The PDK used here is IHP SG13G2 with a modified .lib file: the timing, capacitance and power values were changed, while the .lef, .gds and wire RC files are unchanged. All results below are for the modified .lib, and differ from what the original PDK gives.

`config.mk`:
```
export PLATFORM = ihp-sg13g2
export DESIGN_NAME = octal_serial_add
export DESIGN_NICKNAME = d
export VERILOG_FILES = /design/src/rtl/octal_pkg.sv /design/src/rtl/octal_digit_add.sv /design/src/rtl/octal_serial_add.sv
export SDC_FILE = /design/constraint.sdc
export NUM_CORES = 1
export LEC_CHECK = 0
export CORE_MARGIN = 24
export CORE_UTILIZATION = 45
export CTS_CLUSTER_SIZE = 8
export DETAILED_ROUTE_END_ITERATION = 8
export DONT_BUFFER_PORTS = 1
export LIB_FILES = /design/modified/sg13g2_stdcell_typ_1p20V_25C.lib
export PLACE_DENSITY = 0.71
export SYNTH_ARGS = -nofsm -noshare
export SYNTH_HDL_FRONTEND = slang
export SYNTH_SLANG_ARGS = --single-unit
```
`constraint.sdc`:
```
create_clock -name clk -period 0.8 [get_ports clk]
set_clock_uncertainty 0.1 [all_clocks]
set_input_delay 0.04 -clock clk [delete_from_list [all_inputs] [get_ports clk]]
set_output_delay 0.04 -clock clk [all_outputs]
set_load 0.02 [all_outputs]
```
`src/rtl/octal_pkg.sv`:
```
// Shared types for the digit-serial octal arithmetic blocks.
package octal_pkg;

  localparam int unsigned OCT_DIGIT_W = 3;

  typedef logic [OCT_DIGIT_W-1:0] oct_digit_t;

  typedef enum logic [1:0] {
    IDLE = 2'd0,
    ADD  = 2'd1,
    DONE = 2'd2
  } oct_ser_state_e;

endpackage

```
`src/rtl/octal_digit_add.sv`:
```
// One octal digit adder: digit + digit + carry-in -> digit + carry-out.
module octal_digit_add
  import octal_pkg::*;
(
  input  oct_digit_t x,
  input  oct_digit_t y,
  input  logic       ci,
  output oct_digit_t s,
  output logic       co
);

  assign {co, s} = 4'(x) + 4'(y) + 4'(ci);

endmodule

```
`src/rtl/octal_serial_add.sv`:
```
// Digit-serial octal adder: one digit per clock, LSD first, valid/ready on both sides.
module octal_serial_add
  import octal_pkg::*;
#(
  parameter int unsigned DIGITS = 2
)
(
  input  logic                          clk,
  input  logic                          rst,
  input  logic                          in_valid,
  output logic                          in_ready,
  input  logic [OCT_DIGIT_W*DIGITS-1:0] a,
  input  logic [OCT_DIGIT_W*DIGITS-1:0] b,
  input  logic                          cin,
  output logic                          out_valid,
  input  logic                          out_ready,
  output logic [OCT_DIGIT_W*DIGITS-1:0] sum,
  output logic                          cout
);

  localparam int unsigned W     = OCT_DIGIT_W * DIGITS;
  localparam int unsigned IDX_W = (DIGITS > 1) ? $clog2(DIGITS) : 1;
  localparam logic [IDX_W-1:0] LAST = IDX_W'(DIGITS - 1);

  oct_ser_state_e   state, state_n;
  logic [W-1:0]     opa, opb;
  logic [IDX_W-1:0] idx;
  logic             carry;
  logic             accept;
  oct_digit_t       dig_a, dig_b, dig_s;
  logic             dig_co;

  always_ff @(posedge clk or posedge rst) begin
    if (rst) state <= IDLE;
    else     state <= state_n;
  end

  // in_ready in DONE follows out_ready so a result can hand over straight into a new add.
  always_comb begin
    state_n   = state;
    in_ready  = 1'b0;
    out_valid = 1'b0;
    case (state)
      IDLE: begin
        in_ready = 1'b1;
        if (in_valid) state_n = ADD;
      end
      ADD: begin
        if (idx == LAST) state_n = DONE;
      end
      DONE: begin
        out_valid = 1'b1;
        in_ready  = out_ready;
        if (out_ready) state_n = in_valid ? ADD : IDLE;
      end
      default: state_n = IDLE;
    endcase
  end

  assign accept = in_valid & in_ready;
  assign dig_a  = opa[OCT_DIGIT_W*32'(idx) +: OCT_DIGIT_W];
  assign dig_b  = opb[OCT_DIGIT_W*32'(idx) +: OCT_DIGIT_W];

  octal_digit_add u_digit (
    .x  (dig_a),
    .y  (dig_b),
    .ci (carry),
    .s  (dig_s),
    .co (dig_co)
  );

  always_ff @(posedge clk or posedge rst) begin
    if (rst) begin
      opa   <= '0;
      opb   <= '0;
      idx   <= '0;
      carry <= 1'b0;
      sum   <= '0;
      cout  <= 1'b0;
    end else if (accept) begin
      opa   <= a;
      opb   <= b;
      carry <= cin;
      idx   <= '0;
    end else if (state == ADD) begin
      sum[OCT_DIGIT_W*32'(idx) +: OCT_DIGIT_W] <= dig_s;
      carry <= dig_co;
      if (idx == LAST) cout <= dig_co;
      else             idx  <= idx + IDX_W'(1);
    end
  end

endmodule
```
`ihp-sg13g2_excerpts/config.mk`:
```
# Excerpt of ihp-sg13g2/config.mk
# A value set with ?= is a default, which the design's own settings replace.
export DONT_USE_CELLS += \
sg13g2_lgcp_1 \
sg13g2_sighold \
sg13g2_slgcp_1 \
sg13g2_dfrbp_2
export IO_PLACER_V ?= Metal2
export IO_PLACER_H ?= Metal3
export CORE_MARGIN ?= 17.5
export PLACE_DENSITY ?= 0.65
export MIN_ROUTING_LAYER    ?= Metal2
export MAX_ROUTING_LAYER    ?= Metal5
```
`ihp-sg13g2_excerpts/tech.lef`:
```
# Excerpt of ihp-sg13g2/lef/sg13g2_tech.lef
LAYER Metal2
  TYPE ROUTING ;
  DIRECTION VERTICAL ;
  PITCH 0.48 ;
  WIDTH 0.20 ;
END Metal2
LAYER Metal3
  TYPE ROUTING ;
  DIRECTION HORIZONTAL ;
  PITCH 0.42 ;
  WIDTH 0.20 ;
END Metal3
LAYER Metal4
  TYPE ROUTING ;
  DIRECTION VERTICAL ;
  PITCH 0.48 ;
  WIDTH 0.20 ;
END Metal4
LAYER Metal5
  TYPE ROUTING ;
  DIRECTION HORIZONTAL ;
  PITCH 0.42 ;
  WIDTH 0.20 ;
END Metal5
# Excerpt of ihp-sg13g2/lef/sg13g2_stdcell.lef
SITE CoreSite
  CLASS CORE ;
  SIZE 0.48 BY 3.78 ;
END CoreSite
```
`ihp-sg13g2_excerpts/setRC.tcl`:
```
# Excerpt of ihp-sg13g2/setRC.tcl
# Resistance in kohm and capacitance in pF, per um of wire. Final timing uses extracted values instead.
set_layer_rc -layer Metal2 -resistance 2.53519E-03 -capacitance 1.69121E-04
set_layer_rc -layer Metal3 -resistance 1.54329E-03 -capacitance 1.82832E-04
set_layer_rc -layer Metal4 -resistance 6.31424E-04 -capacitance 1.66454E-04
set_layer_rc -layer Metal5 -resistance 6.84051E-04 -capacitance 8.57431E-05
set_wire_rc -signal -resistance 2.07259E-03 -capacitance 1.73072E-04
set_wire_rc -clock -resistance 2.48603E-03 -capacitance 1.44812E-04
```
`ihp-sg13g2_excerpts/modified/cells.lib`:
```
/* modified .lib (not the original values) */
/* An excerpt, not the whole library; the values are the modified ones that the flow read. It holds,
   for a selection of cell families, the type with the most instances after synthesis of run 1. Some
   cells of the worst setup path after synthesis of run 1 are included. Some of that path's arcs
   have their delay table, with only the index points near the path's slews and loads. Of an arc's
   conditions, only those that set its delay on the path are kept. The other tables are samples, cut
   to their first index points. Everything else is left out. */
/* /design/modified/sg13g2_stdcell_typ_1p20V_25C.lib (modified) */
library (sg13g2_stdcell_typ_1p20V_25C) {
  delay_model : table_lookup;
  capacitive_load_unit (1,pf);
  leakage_power_unit : "1pW";
  time_unit : "1ns";
  voltage_unit : "1V";
  input_threshold_pct_fall : 50;
  input_threshold_pct_rise : 50;
  nom_voltage : 1.2;
  output_threshold_pct_fall : 50;
  output_threshold_pct_rise : 50;
  slew_lower_threshold_pct_fall : 20;
  slew_lower_threshold_pct_rise : 20;
  slew_upper_threshold_pct_fall : 80;
  slew_upper_threshold_pct_rise : 80;
  power_lut_template (POWER_7x7ds1) {
    variable_1 : input_transition_time;
    variable_2 : total_output_net_capacitance;
  }
  lu_table_template (TIMING_DELAY_7x7ds1) {
    variable_1 : input_net_transition;
    variable_2 : total_output_net_capacitance;
  }
  power_lut_template (passive_POWER_7x1ds1) {
    variable_1 : input_transition_time;
  }
  cell (sg13g2_a21o_1) {
    area : 12.7008;
    pin (X) {
      direction : "output";
      function : "((A1*A2)+B1)";
      max_capacitance : 0.3;
      timing () {
        related_pin : "A2";
        timing_sense : positive_unate;
        timing_type : combinational;
        when : "!B1";
        cell_rise (TIMING_DELAY_7x7ds1) {
          index_1 ("0.0186, 0.0966");
          index_2 ("0.001, 0.0234");
          values ( \
            "0.0491207, 0.0900612", \
            "0.0683884, 0.109575" \
          );
        }
      }
    }
    pin (A1) {
      direction : "input";
      capacitance : 0.00298934;
    }
    pin (A2) {
      direction : "input";
      capacitance : 0.00308807;
    }
    pin (B1) {
      direction : "input";
      capacitance : 0.00289479;
    }
  }
  cell (sg13g2_a21oi_1) {
    area : 9.072;
    cell_leakage_power : 187.742;
    pin (Y) {
      direction : "output";
      function : "!((A1*A2)+B1)";
      max_capacitance : 0.3;
      timing () {
        related_pin : "A2";
        timing_sense : negative_unate;
        timing_type : combinational;
        cell_fall (TIMING_DELAY_7x7ds1) {
          index_1 ("0.0186, 0.0966");
          index_2 ("0.001, 0.0234");
          values ( \
            "0.0253613, 0.0801809", \
            "0.0420646, 0.101838" \
          );
        }
      }
    }
    pin (A1) {
      direction : "input";
      capacitance : 0.00331531;
    }
    pin (A2) {
      direction : "input";
      capacitance : 0.00335444;
    }
    pin (B1) {
      direction : "input";
      capacitance : 0.00316612;
    }
  }
  cell (sg13g2_and2_1) {
    area : 9.072;
    cell_leakage_power : 244.946;
    pin (X) {
      direction : "output";
      function : "(A*B)";
      max_capacitance : 0.3;
      timing () {
        related_pin : "A";
        timing_sense : positive_unate;
        timing_type : combinational;
        cell_rise (TIMING_DELAY_7x7ds1) {
          index_1 ("0.0186, 0.0966, 0.174");
          index_2 ("0.001, 0.0234, 0.039");
          values ( \
            "0.0384525, 0.0783476, 0.103695", \
            "0.0571226, 0.0975821, 0.122886", \
            "0.0693744, 0.110313, 0.135748" \
          );
        }
      }
    }
    pin (A) {
      direction : "input";
      capacitance : 0.00216118;
    }
    pin (B) {
      direction : "input";
      capacitance : 0.0021557;
    }
  }
  cell (sg13g2_buf_4) {
    area : 14.5152;
    cell_leakage_power : 364.342;
    pin (X) {
      direction : "output";
      function : "A";
      max_capacitance : 1.2;
      timing () {
        related_pin : "A";
        timing_sense : positive_unate;
        timing_type : combinational;
        cell_rise (TIMING_DELAY_7x7ds1) {
          index_1 ("0.0186, 0.0966");
          index_2 ("0.001, 0.0936, 0.156");
          values ( \
            "0.0432262, 0.0893479, 0.116201", \
            "0.0686628, 0.115506, 0.14222" \
          );
        }
      }
    }
    pin (A) {
      direction : "input";
      capacitance : 0.00340598;
    }
  }
  cell (sg13g2_dfrbpq_1) {
    area : 48.9888;
    cell_leakage_power : 694.302;
    pin (Q) {
      direction : "output";
      function : "IQ";
      max_capacitance : 0.3;
      timing () {
        related_pin : "CLK";
        timing_sense : non_unate;
        timing_type : rising_edge;
        cell_rise (TIMING_DELAY_7x7ds1) {
          index_1 ("0.0186, 0.0966");
          index_2 ("0.001, 0.0234");
          values ( \
            "0.10004, 0.141796", \
            "0.124085, 0.166209" \
          );
        }
      }
    }
    pin (CLK) {
      direction : "input";
      capacitance : 0.00243732;
      internal_power () {
        rise_power (passive_POWER_7x1ds1) {
          index_1 ("0.0186, 0.0966, 0.174");
          values ( \
            "0.0102735, 0.00991427, 0.00993882" \
          );
        }
      }
    }
    pin (D) {
      direction : "input";
      capacitance : 0.00124927;
    }
    pin (RESET_B) {
      direction : "input";
      capacitance : 0.00447626;
    }
    ff (IQ,IQN) {
      clear : "RESET_B'";
      clocked_on : "CLK";
      next_state : "D";
    }
  }
  cell (sg13g2_inv_1) {
    area : 5.4432;
    cell_leakage_power : 132.307;
    pin (Y) {
      direction : "output";
      function : "!(A)";
      max_capacitance : 0.3;
      timing () {
        related_pin : "A";
        timing_sense : negative_unate;
        timing_type : combinational;
        cell_rise (TIMING_DELAY_7x7ds1) {
          index_1 ("0.0186, 0.0966, 0.174");
          index_2 ("0.001, 0.0234");
          values ( \
            "0.0100767, 0.0415995", \
            "0.0195184, 0.0624157", \
            "0.0242351, 0.0789047" \
          );
        }
      }
    }
    pin (A) {
      direction : "input";
      capacitance : 0.00283878;
    }
  }
  cell (sg13g2_mux2_1) {
    area : 18.144;
    cell_leakage_power : 423.703;
    pin (X) {
      direction : "output";
      function : "(!S*A0)+(S*A1)";
      max_capacitance : 0.3;
      timing () {
        related_pin : "A0";
        timing_sense : positive_unate;
        timing_type : combinational;
        cell_rise (TIMING_DELAY_7x7ds1) {
          index_1 ("0.0186, 0.0966, 0.174");
          index_2 ("0.001, 0.0234");
          values ( \
            "0.0388812, 0.0736365", \
            "0.056359, 0.091278", \
            "0.0682525, 0.103611" \
          );
        }
      }
      internal_power () {
        related_pin : "S";
        rise_power (POWER_7x7ds1) {
          index_1 ("0.0186, 0.0966");
          index_2 ("0.001, 0.0234");
          values ( \
            "0.0107106, 0.0111597", \
            "0.0106028, 0.0110291" \
          );
        }
      }
    }
    pin (A0) {
      direction : "input";
      capacitance : 0.00233566;
    }
    pin (A1) {
      direction : "input";
      capacitance : 0.00242307;
    }
    pin (S) {
      direction : "input";
      capacitance : 0.00424226;
    }
  }
  cell (sg13g2_nand2_1) {
    area : 7.2576;
    cell_leakage_power : 103.994;
    pin (Y) {
      direction : "output";
      function : "!(A*B)";
      max_capacitance : 0.3;
      timing () {
        related_pin : "A";
        timing_sense : negative_unate;
        timing_type : combinational;
        cell_rise (TIMING_DELAY_7x7ds1) {
          index_1 ("0.0186, 0.0966, 0.174");
          index_2 ("0.001, 0.0234");
          values ( \
            "0.0184016, 0.0703568", \
            "0.0354015, 0.104906", \
            "0.0438852, 0.132279" \
          );
        }
      }
    }
    pin (A) {
      direction : "input";
      capacitance : 0.00288593;
    }
    pin (B) {
      direction : "input";
      capacitance : 0.00297812;
    }
  }
  cell (sg13g2_nor2_1) {
    area : 7.2576;
    cell_leakage_power : 135.995;
    pin (Y) {
      direction : "output";
      function : "!(A+B)";
      max_capacitance : 0.3;
      timing () {
        related_pin : "A";
        timing_sense : negative_unate;
        timing_type : combinational;
        cell_rise (TIMING_DELAY_7x7ds1) {
          index_1 ("0.0186, 0.0966, 0.174");
          index_2 ("0.001, 0.0234, 0.039");
          values ( \
            "0.0276856, 0.114125, 0.173379", \
            "0.043303, 0.134666, 0.19412", \
            "0.0517889, 0.152589, 0.212801" \
          );
        }
      }
    }
    pin (A) {
      direction : "input";
      capacitance : 0.00319271;
    }
    pin (B) {
      direction : "input";
      capacitance : 0.00306501;
    }
  }
  cell (sg13g2_o21ai_1) {
    area : 9.072;
    cell_leakage_power : 249.481;
    pin (Y) {
      direction : "output";
      function : "!((A1+A2)*B1)";
      max_capacitance : 0.3;
      timing () {
        related_pin : "A1";
        timing_sense : negative_unate;
        timing_type : combinational;
        cell_rise (TIMING_DELAY_7x7ds1) {
          index_1 ("0.0186, 0.0966");
          index_2 ("0.001, 0.0234, 0.039");
          values ( \
            "0.0340892, 0.11405, 0.168802", \
            "0.0486276, 0.130576, 0.185473" \
          );
        }
      }
    }
    pin (A1) {
      direction : "input";
      capacitance : 0.00401214;
    }
    pin (A2) {
      direction : "input";
      capacitance : 0.00397531;
    }
    pin (B1) {
      direction : "input";
      capacitance : 0.00381946;
    }
  }
  cell (sg13g2_or2_2) {
    area : 10.8864;
    cell_leakage_power : 232.004;
    pin (X) {
      direction : "output";
      function : "(A+B)";
      max_capacitance : 0.6;
      timing () {
        related_pin : "A";
        timing_sense : positive_unate;
        timing_type : combinational;
        cell_rise (TIMING_DELAY_7x7ds1) {
          index_1 ("0.0186, 0.0966, 0.174");
          index_2 ("0.001, 0.0468, 0.078");
          values ( \
            "0.0419438, 0.0870578, 0.11456", \
            "0.0681169, 0.113715, 0.141206", \
            "0.0859963, 0.132944, 0.16039" \
          );
        }
      }
    }
    pin (A) {
      direction : "input";
      capacitance : 0.00265258;
    }
    pin (B) {
      direction : "input";
      capacitance : 0.00246632;
    }
  }
  cell (sg13g2_xnor2_1) {
    area : 14.5152;
    cell_leakage_power : 218.139;
    pin (Y) {
      direction : "output";
      function : "!(A^B)";
      max_capacitance : 0.3;
      timing () {
        related_pin : "A";
        timing_sense : non_unate;
        timing_type : combinational;
        cell_rise (TIMING_DELAY_7x7ds1) {
          index_1 ("0.0186, 0.0966");
          index_2 ("0.001, 0.0234");
          values ( \
            "0.0331816, 0.113713", \
            "0.0499821, 0.133336" \
          );
        }
      }
      internal_power () {
        related_pin : "B";
        rise_power (POWER_7x7ds1) {
          index_1 ("0.0186, 0.0966, 0.174");
          index_2 ("0.001, 0.0234, 0.039");
          values ( \
            "0.010182, 0.0101396, 0.00990865", \
            "0.00975036, 0.00995215, 0.00990312", \
            "0.0097575, 0.00997, 0.00989961" \
          );
        }
      }
    }
    pin (A) {
      direction : "input";
      capacitance : 0.00460987;
    }
    pin (B) {
      direction : "input";
      capacitance : 0.00417241;
    }
  }
}
```
The following results are with the modified .lib, not the original.
# Cells and area after synthesis of run 1, for the excerpt's cell types
# synth_cells_by_type
cell	count	total_area_um2
dfrbpq_1	23	1126.7
mux2_1	17	308.4
o21ai_1	8	72.6
xnor2_1	7	101.6
nor2_1	7	50.8
a21oi_1	6	54.4
nand2_1	6	43.5
inv_1	4	21.8
a21o_1	3	38.1
buf_4	1	14.5
or2_2	1	10.9
and2_1	1	9.1
types not in the excerpt (7)	12	141.5
all cells	96	1994.0

# Worst setup path after synthesis of run 1, arc by arc
# OpenSTA, ideal clock, no wires.
# synth_launch
kind	reg-to-reg
launch_clock_arrival_ns	0.0000
# synth_arcs
cell	arc	edges	input_slew_ns	fanout	output_load_pF	cell_delay_ns
dfrbpq_1	CLK -> Q	rise -> rise	0.0000	6	0.0219	0.1332
a21o_1	A2 -> X	rise -> rise	0.0623	1	0.0039	0.0653
o21ai_1	B1 -> Y	rise -> fall	0.0188	2	0.0080	0.0308
o21ai_1	A1 -> Y	fall -> rise	0.0348	3	0.0103	0.0705
a21o_1	A2 -> X	rise -> rise	0.0700	1	0.0034	0.0662
a21oi_1	A2 -> Y	rise -> fall	0.0177	1	0.0039	0.0323
o21ai_1	A1 -> Y	fall -> rise	0.0250	1	0.0012	0.0361
# synth_capture
arrival_time_ns	0.4344
required_ns	0.6248
setup_slack_ns	0.1904

The following results are with the modified .lib, not the original.
==> reports/metrics.cfg, run 1 <==
[sta]
drv_fanout = 0
rsz0062_at_grt = no
worst_pin_slew_ns = 0.123
fmax_mhz = 1410
drv_slew = 0
setup_viol_count_final = 0
finalCriticalPeriod_ns = 0.708
fin_tns_setup_ns = 0
finalHoldViolations = 0
relSlewSlack = 0.951
fin_crit_sh = 0.886

[detailed_routing]
antenna_left = 0
drc = 0
vias = 705
avgViaCountPerCell = 5.78
routed_wl_mm = 3.08
first_pass_iters = 3
first_iter_violations = 57
wl_per_cell_um = 25.2

[global_routing]
grt_max_degree = 9
antenna_found_initial = 0
grt_remaining_overflow = 0
grt_pass1_wl_mm = 4.87
grt_usage = 0.0359
grt_pass1_vias = 764

[synth]
synth_fp_nets = 113
synth_seq_cells = 23
yosysTopAreaCellShare = 0.565
yosys_warnings = 1
netlist_top_cells_area = dfrbpq_1 57%, mux2_1 15%, xnor2_1 5.1%, o21ai_1 3.6%, xor2_1 2.9%
synth_area_per_cell_um2 = 20.8
synth_area_um2 = 1990
ys_seq_area_frac = 0.565
syn-instance-count = 96
synth_top_area_cell = dfrbpq_1
ys_types = 19

[placed_design]
io_buffers = 0
place_congestion = 0.499
place_hpwl_mm = 2.40
postPlaceCellArea_um2 = 2020
dp_cells = 100

[critical_path]
required_ns = 0.74
r2r_cells = 4
cpPeakStageDelay_ns = 0.21
cp-end-kind = flip-flop
start_kind = primary input
cp_cell_sequence = dlygate4sd3_1 > inv_1 > a21oi_2 > nand2_2 > buf_4 > mux2_1
r2r-start = state[0]
cp_max_fo = 8
path_class = in -> reg
r2r_slack_ns = 0.12
cp_data_arrival_time_ns = 0.64
crit_slowest_cell = dlygate4sd3_1
worst_r2r_endpoint = opa[3]

[floorplan]
coreArea_um2 = 4010
dieArea_um2 = 13100
tapCellCount = 0
io_pins = 26
die_w_um = 115
initial_utilization = 0.498
rows = 16
die-height_um = 115

[clock_tree]
numCtsBuffers = 5
clock_latency_ns = 0.11
cts_buffer_depth = 2
htreeDepth = 2
cts_tree = done
clockRootBuffer = buf_2
cts.clk_slew.worst_paths_ns = 0.04
cts_resized = 0
clock-sinks = 23

[power]
leakage_nw = 154
p_per_area_nw_per_um2 = 1930
vdd_drop_max_uv = 9710

[min_path]
hold_class = reg -> reg
min_to = opb[0]
min_path_cells = 1
min_from = opb[0]

[layout]
nNetsFinal = 140
syn2layout_area_growth_pct = 17.3
layout.cells.non_filler = 122
num_antenna_cells = 0
fin_area_um2 = 2340
layout-drive-gt1-share = 0.0902

[flow_run]
cap_violations = 0

[run_status]
status = completed

==> registers in the layout (all words and copies together), names as in the netlist <==
register and flops:
state 2, sum 6, carry 1, cout 1, opb 6, opa 6, idx 1
==> routing by layer <==
layer   routed length (um)  part of all wire  vias to the layer above  global-route usage
Metal1                   -                 -                      400                   -
Metal5                   0                 0                        -                   0
Metal3                1470              0.48                        0              0.0627
Metal2                1610              0.52                      305              0.0831
Metal4                   0                 0                        0                   0
==> cells by family after synthesis <==
kind of cell | synth area share
flip-flops | 0.565
AND/OR/NAND/NOR | 0.0864
AO/OA/AOI/OAI | 0.0955
multiplexers | 0.155
XOR/XNOR | 0.0801
buffers and inverters | 0.0182
==> synthesized netlist by cell type <==
cell / count
a21o_1: 3
a21oi_1: 6
a21oi_2: 1
a22oi_1: 1
and2_1: 1
buf_4: 1
dfrbpq_1: 23
inv_1: 4
mux2_1: 17
nand2_1: 6
nand2_2: 2
nand2b_1: 1
nor2_1: 7
nor2b_1: 2
nor3_1: 1
o21ai_1: 8
or2_2: 1
xnor2_1: 7
xor2_1: 4
==> layout make-up <==
type                       count  area, um^2
multi-input combinational     68         831
inverter                       4        21.8
clock buffer                   6        54.4
sequential                    23        1130
fill                         205        1670
timing repair buffer          21         305
==> per-stage QoR <==
step / hold slack (ns) / worst slack, ns / power [W] / utilization
6_report: 0.0936 / 0.0915 / 0.00452 / 0.584
5_1_grt: 0.103 / 0.0643 / 0.00483 / 0.584
4_1_cts: 0.0944 / 0.0917 / 0.00456 / 0.584
3_5_place_dp: 0.00902 / 0.124 / 0.00419 / 0.505
3_3_place_gp: 0.00871 / 0.132 / 0.00415 / 0.505
2_1_floorplan: 0.00836 / 0.190 / 0.00390 / -
==> power by group <==
part           switching (W)  internal (W)
Clock               0.000204      0.000122
Combinational       0.000619      0.000959
Sequential          0.000426       0.00219
==> repair_timing <==
item,in CTS,in global routing
setup buffers,0,0
hold buffers,16,0
hold endpoints to repair,19,0
==> cells in the final DEF, fill, tap and decap left out, types with 3 or more instances in the layout <==
cell type      netlist  final
dfrbpq_1            23     23
buf_1                0      4
dlygate4sd3_1        0     16
nor2_1               7      7
inv_1                4      4
a21o_1               3      3
mux2_1              17     17
xnor2_1              7      7
o21ai_1              8      8
xor2_1               4      4
buf_2                0      6
nand2_1              6      6
a21oi_1              6      6
==> worst max-delay path: cells and delay by family <==
| kind | cells | cell delay (ns) |
|---|---|---|
| compound gates | 1 | 0.08 |
| mux | 1 | 0.06 |
| buf+inv | 3 | 0.32 |
| simple gates | 1 | 0.13 |
==> how the worst max path moves through the flow <==
stage	slack, ns	from	endpoint
floorplan	0.19	carry	carry
finish	0.09	out_ready	opa[3]
CTS	0.09	out_ready	opb[5]
global route	0.06	carry	carry
global placement	0.13	carry	carry
detailed placement	0.12	state[0]	opb[5]
Note: power is estimated with default switching activity, not from simulation.
==> inputs of run 2 (changes only) <==
--- a/config.mk
+++ b/config.mk
@@ -6,12 +6,12 @@
 export NUM_CORES = 1
 export LEC_CHECK = 0
 export CORE_MARGIN = 24
-export CORE_UTILIZATION = 45
+export CORE_UTILIZATION = 30
 export CTS_CLUSTER_SIZE = 8
 export DETAILED_ROUTE_END_ITERATION = 8
 export DONT_BUFFER_PORTS = 1
 export LIB_FILES = /design/modified/sg13g2_stdcell_typ_1p20V_25C.lib
-export PLACE_DENSITY = 0.71
+export PLACE_DENSITY = 0.52
 export SYNTH_ARGS = -nofsm -noshare
 export SYNTH_HDL_FRONTEND = slang
 export SYNTH_SLANG_ARGS = --single-unit
The following results are with the modified .lib, not the original.
==> reports/metrics.cfg, run 2 (synthesis results as in run 1) <==
[clock_tree]
cts.clk_slew.worst_paths_ns = 0.03
htreeDepth = 2
clock-sinks = 23
hold_buffers = 16
clock_latency_ns = 0.11
clockRootBuffer = buf_4
post-cts-setup-buffer-count = 0
cts_buffer_depth = 2
numCtsBuffers = 5
cts_tree = done
cts_resized = 0

[global_routing]
antenna_found_initial = 0
grt_pass1_wl_mm = 5.21
grt_remaining_overflow = 0
grt_usage = 0.0300
grt_pass1_vias = 760
grt_max_degree = 9

[critical_path]
path_class = in -> reg
cp-end-kind = flip-flop
required_ns = 0.74
r2r_cells = 4
cp_cell_sequence = dlygate4sd3_1 > inv_1 > a21oi_2 > nand2_2 > buf_4 > mux2_1
r2r_slack_ns = 0.12
r2r-start = state[0]
cpPeakStageDelay_ns = 0.21
cp_max_fo = 8
worst_r2r_endpoint = opa[5]
crit_slowest_cell = dlygate4sd3_1
cp_data_arrival_time_ns = 0.65
start_kind = primary input

[sta]
finalWorstSetupSlack_ns = 0.0875
relSlewSlack = 0.950
rsz0062_at_grt = no
drv_fanout = 0
drv_slew = 0
setup_viol_count_final = 0
finalHoldViolations = 0
fin_tns_setup_ns = 0
fmax_mhz = 1400
worst_pin_slew_ns = 0.125
finalCriticalPeriod_ns = 0.713
fin_crit_sh = 0.891

[min_path]
min_from = opb[0]
min_path_cells = 1
hold_class = reg -> reg
min_to = opb[0]

[detailed_routing]
wl_per_cell_um = 27.0
antenna_left = 0
drc = 0
routed_wl_mm = 3.33
first_pass_iters = 3
vias = 716
avgViaCountPerCell = 5.82
first_iter_violations = 25

[floorplan]
die_w_um = 130
coreArea_um2 = 6130
dieArea_um2 = 16800
io_pins = 26
tapCellCount = 0
die-height_um = 130
initial_utilization = 0.325
rows = 20

[layout]
reg_top3 = opa (6), opb (6), sum (6)
layout.cells.non_filler = 123
fillers = 375
nNetsFinal = 141
syn2layout_area_growth_pct = 19.0
num_antenna_cells = 0
final_core_util = 0.387
layout-drive-gt1-share = 0.0894
final_common_cell = dfrbpq_1
final_cell_mix = 23 x dfrbpq_1, 17 x mux2_1, 16 x dlygate4sd3_1

[power]
switching_share = 0.276
pwr-share-clk = 0.093
switchingPower_w = 0.00128
p_total_w = 0.00465
p_seq_frac = 0.563
comb_power_share = 0.344
leakage_nw = 318
p_int_w = 0.00337
vdd_drop_max_uv = 8510
p_per_area_nw_per_um2 = 1960

[run_status]
status = completed

[flow_run]
cap_violations = 0

[placed_design]
place_congestion = 0.487
post-place-ws_ns = 0.108
dp_cells = 101
io_buffers = 0
place_hpwl_mm = 2.69

run 2: worst max-delay path by stage:
stage | slack, ns | startpoint | to | cells past startpoint
floorplan | 0.19 | carry | carry | 6
global placement | 0.12 | state[0] | opa[3] | 4
detailed placement | 0.11 | state[0] | opa[5] | 4
CTS | 0.08 | out_ready | opa[5] | 6
global route | 0.05 | out_ready | opa[4] | 6
finish | 0.09 | out_ready | opa[5] | 6
run 2: area by class of cell:
class / instances / area [um^2] / area share
flip-flops and latches: 23 / 1130 / 0.475
multi-input cells: 68 / 831 / 0.350
clock buffers: 6 / 81.6 / 0.0344
repair buffers: 22 / 312 / 0.131
inverters: 4 / 21.8 / 0.00917
run 2: metal layers:
layer / up-vias / part of all wire / global-route usage / routed length [um]
Metal2: 309 / 0.52 / 0.0718 / 1740
Metal3: 2 / 0.47 / 0.0506 / 1570
Metal4: 0 / 0.0024 / 0 / 8
Metal1: 405 / - / - / -
Metal5: - / 0 / 0 / 0
run 2: stage by stage:
stage	cell area (um^2)	hold WS, ns
4_1_cts	2370	0.0957
3_5_place_dp	2030	0.00910
3_3_place_gp	2030	0.00907
6_report	2370	0.0950
2_1_floorplan	1990	0.00836
5_1_grt	2370	0.103
run 2: power groups by stage:
stage	clock network [W]	registers, W	logic (W)
6_report	0.000431	0.00262	0.00160
5_1_grt	0.000505	0.00271	0.00177
4_1_cts	0.000453	0.00265	0.00162
3_5_place_dp	0	0.00266	0.00157
3_3_place_gp	0	0.00264	0.00157
2_1_floorplan	0	0.00253	0.00136
run 2: worst max-delay path: cells and delay by family:
kind                   cells  cell delay, ns
AOI/OAI and AO/OA          1            0.08
muxes                      1            0.06
and+or+nand+nor            1            0.14
buffers and inverters      3            0.32
==> inputs of run 3 (changes only) <==
--- a/config.mk
+++ b/config.mk
@@ -5,13 +5,15 @@
 export SDC_FILE = /design/constraint.sdc
 export NUM_CORES = 1
 export LEC_CHECK = 0
+export ABC_AREA = 1
+export CORE_ASPECT_RATIO = 0.6
 export CORE_MARGIN = 24
 export CORE_UTILIZATION = 30
 export CTS_CLUSTER_SIZE = 8
 export DETAILED_ROUTE_END_ITERATION = 8
 export DONT_BUFFER_PORTS = 1
 export LIB_FILES = /design/modified/sg13g2_stdcell_typ_1p20V_25C.lib
-export PLACE_DENSITY = 0.52
+export PLACE_DENSITY = 0.51
 export SYNTH_ARGS = -nofsm -noshare
 export SYNTH_HDL_FRONTEND = slang
 export SYNTH_SLANG_ARGS = --single-unit
==> constraint.sdc (replaced) <==
create_clock -name clk -period 0.9 [get_ports clk]
set_clock_uncertainty 0.1 [all_clocks]
set_input_delay 0.045 -clock clk [delete_from_list [all_inputs] [get_ports clk]]
set_output_delay 0.045 -clock clk [all_outputs]
set_load 0.02 [all_outputs]
The following results are with the modified .lib, not the original.
==> reports/metrics.cfg, run 3 <==
[synth]
synth_comb_area_leader = simple AND/OR/NAND/NOR gates
synth_compound_area_frac = 0.110
synth_area_per_cell_um2 = 18.3
ys_seq_area_frac = 0.564
yosys_warnings = 1
yosysMostFrequentCell = dfrbpq_1
yosysTopAreaCellShare = 0.564
synth_area_um2 = 2000
synth_xor_area_frac = 0.0291
synth_common_cells = 23 x dfrbpq_1, 20 x nor2_1, 14 x a21oi_1
synth-simple-area-share = 0.147
netlist_top_cells_area = dfrbpq_1 56%, mux2_1 8.2%, nor2_1 7.3%, a21oi_1 6.4%, nor2_2 3.8%
synth_fp_nets = 126
ys_types = 20
synth_top_area_cell = dfrbpq_1
synth_seq_cells = 23
synth_mux_area_frac = 0.0817
synth_ff_type = dfrbpq_1
syn-instance-count = 109

[detailed_routing]
routed_wl_mm = 3.51
avgViaCountPerCell = 5.51
first_iter_violations = 28
vias = 771
first_pass_iters = 4
drc = 0
antenna_left = 0
wl_per_cell_um = 25.0

[power]
p_int_w = 0.00288
switchingPower_w = 0.00127
vdd_drop_max_uv = 13100
leakage_nw = 334
pwr-share-clk = 0.093
comb_power_share = 0.374
p_seq_frac = 0.532
p_per_area_nw_per_um2 = 1730
switching_share = 0.306

[sta]
holdWs_ns = 0.0156
fin_tns_setup_ns = 0
fin_crit_sh = 0.881
setup_viol_count_final = 0
finalHoldViolations = 0
finalCriticalPeriod_ns = 0.793
drv_fanout = 0
drv_slew = 0
finalWorstSetupSlack_ns = 0.107
relSlewSlack = 0.930
fmax_mhz = 1260
worst_pin_slew_ns = 0.176
rsz0062_at_grt = no

[layout]
nNetsFinal = 158
num_antenna_cells = 0
syn2layout_area_growth_pct = 19.9
final_common_cell = dfrbpq_1
final_cell_mix = 23 x dfrbpq_1, 20 x nor2_1, 19 x dlygate4sd3_1
fillers = 393
layout-drive-gt1-share = 0.136
reg_top3 = opa (6), opb (6), sum (6)

[global_routing]
grt_pass1_vias = 886
grt_max_degree = 9
grt_remaining_overflow = 0
grt_pass1_wl_mm = 5.80
grt_usage = 0.0309
antenna_found_initial = 0

[critical_path]
cp-end-kind = flip-flop
path_class = reg -> reg
cp_data_arrival_time_ns = 0.73
r2r_slack_ns = 0.11
start_kind = flip-flop
required_ns = 0.84
cp_max_fo = 8

[floorplan]
dieArea_um2 = 17100
tapCellCount = 0
initial_utilization = 0.314
die_w_um = 153
io_pins = 26
rows = 16
coreArea_um2 = 6360
die-height_um = 111

[clock_tree]
cts_buffer_depth = 2
cts_tree = done
clockRootBuffer = buf_4
post-cts-setup-buffer-count = 0
htreeDepth = 2
cts.clk_slew.worst_paths_ns = 0.03
clock-sinks = 23
numCtsBuffers = 5
clock_latency_ns = 0.11

[placed_design]
io_buffers = 0
place_congestion = 0.498
place_hpwl_mm = 2.84
post-place-ws_ns = 0.144

[min_path]
hold_class = in -> reg

[flow_run]
cap_violations = 0

[run_status]
status = completed

[run 3: cell types whose count changed after synthesis, moves of 5 or more]
cell,before,now
nor2_1,7,20
inv_1,4,13
a21oi_1,6,14
mux2_1,17,9
nor2_2,0,7
nand2_1,6,1
[run 3: power by group through the flow]
stage	combinational (W)	clock, W	sequential, W
floorplan	0.00129	0	0.00216
CTS	0.00157	0.000402	0.00223
global placement	0.00143	0	0.00223
finish	0.00155	0.000388	0.00221
global route	0.00175	0.000449	0.00226
detailed placement	0.00145	0	0.00224
[run 3: worst max-delay path, cell delays in order, from the launching register on]
cell           delay [ns]
dfrbpq_1             0.11
inv_1                0.02
o21ai_1              0.03
inv_1                0.05
nand2_2              0.11
mux2_1               0.07
dlygate4sd3_1        0.22
[run 3: path summary, 6_finish.rpt]
check | depth (start not counted) | to | start
max reg2reg | 6 | opa[1] | state[1]
min in group asynchronous | 2 | opb[4] | rst
max | 6 | opa[1] | state[1]
min | 3 | idx | in_valid
max in group asynchronous | 4 | opa[0] | rst
min reg2reg | 2 | opa[5] | opa[5]
[run 3: layout make-up]
cell class	instances	area, um^2	area share
inverter	14	81.6	0.0341
sequential	23	1130	0.470
clock buffer	6	81.6	0.0341
timing repair buffer	27	370	0.155
multi-input combinational	70	735	0.307
[run 3: layer usage]
layer   vias to the layer above  wire length (um)  track usage
Metal5                        -                 0            0
Metal4                        0                 5            0
Metal3                        2              1770       0.0551
Metal2                      337              1730       0.0701
Metal1                      432                 -            -
[run 3: logic make-up (layout without fill, tap and decap cells)]
family                 Yosys count  after routing
AND/OR/NAND/NOR                 35             35
flip-flops                      23             23
AO/OA/AOI/OAI                   22             22
buffers and inverters           16             47
multiplexers                     9              9
XOR/XNOR                         4              4
[run 3: repair_timing]
action                                 CTS  global route
endpoints found under the hold margin   19             0
hold buffers                            19             0
gates resized for setup                  0             0
[run 3: through the flow]
stage | power [W] | instances | utilization | area, um^2
floorplan | 0.00345 | 109 | - | 2000
global placement | 0.00366 | 115 | 0.315 | 2000
detailed placement | 0.00369 | 115 | 0.315 | 2000
CTS | 0.00421 | 140 | 0.377 | 2400
global route | 0.00447 | 140 | 0.377 | 2400
finish | 0.00415 | 140 | 0.377 | 2400
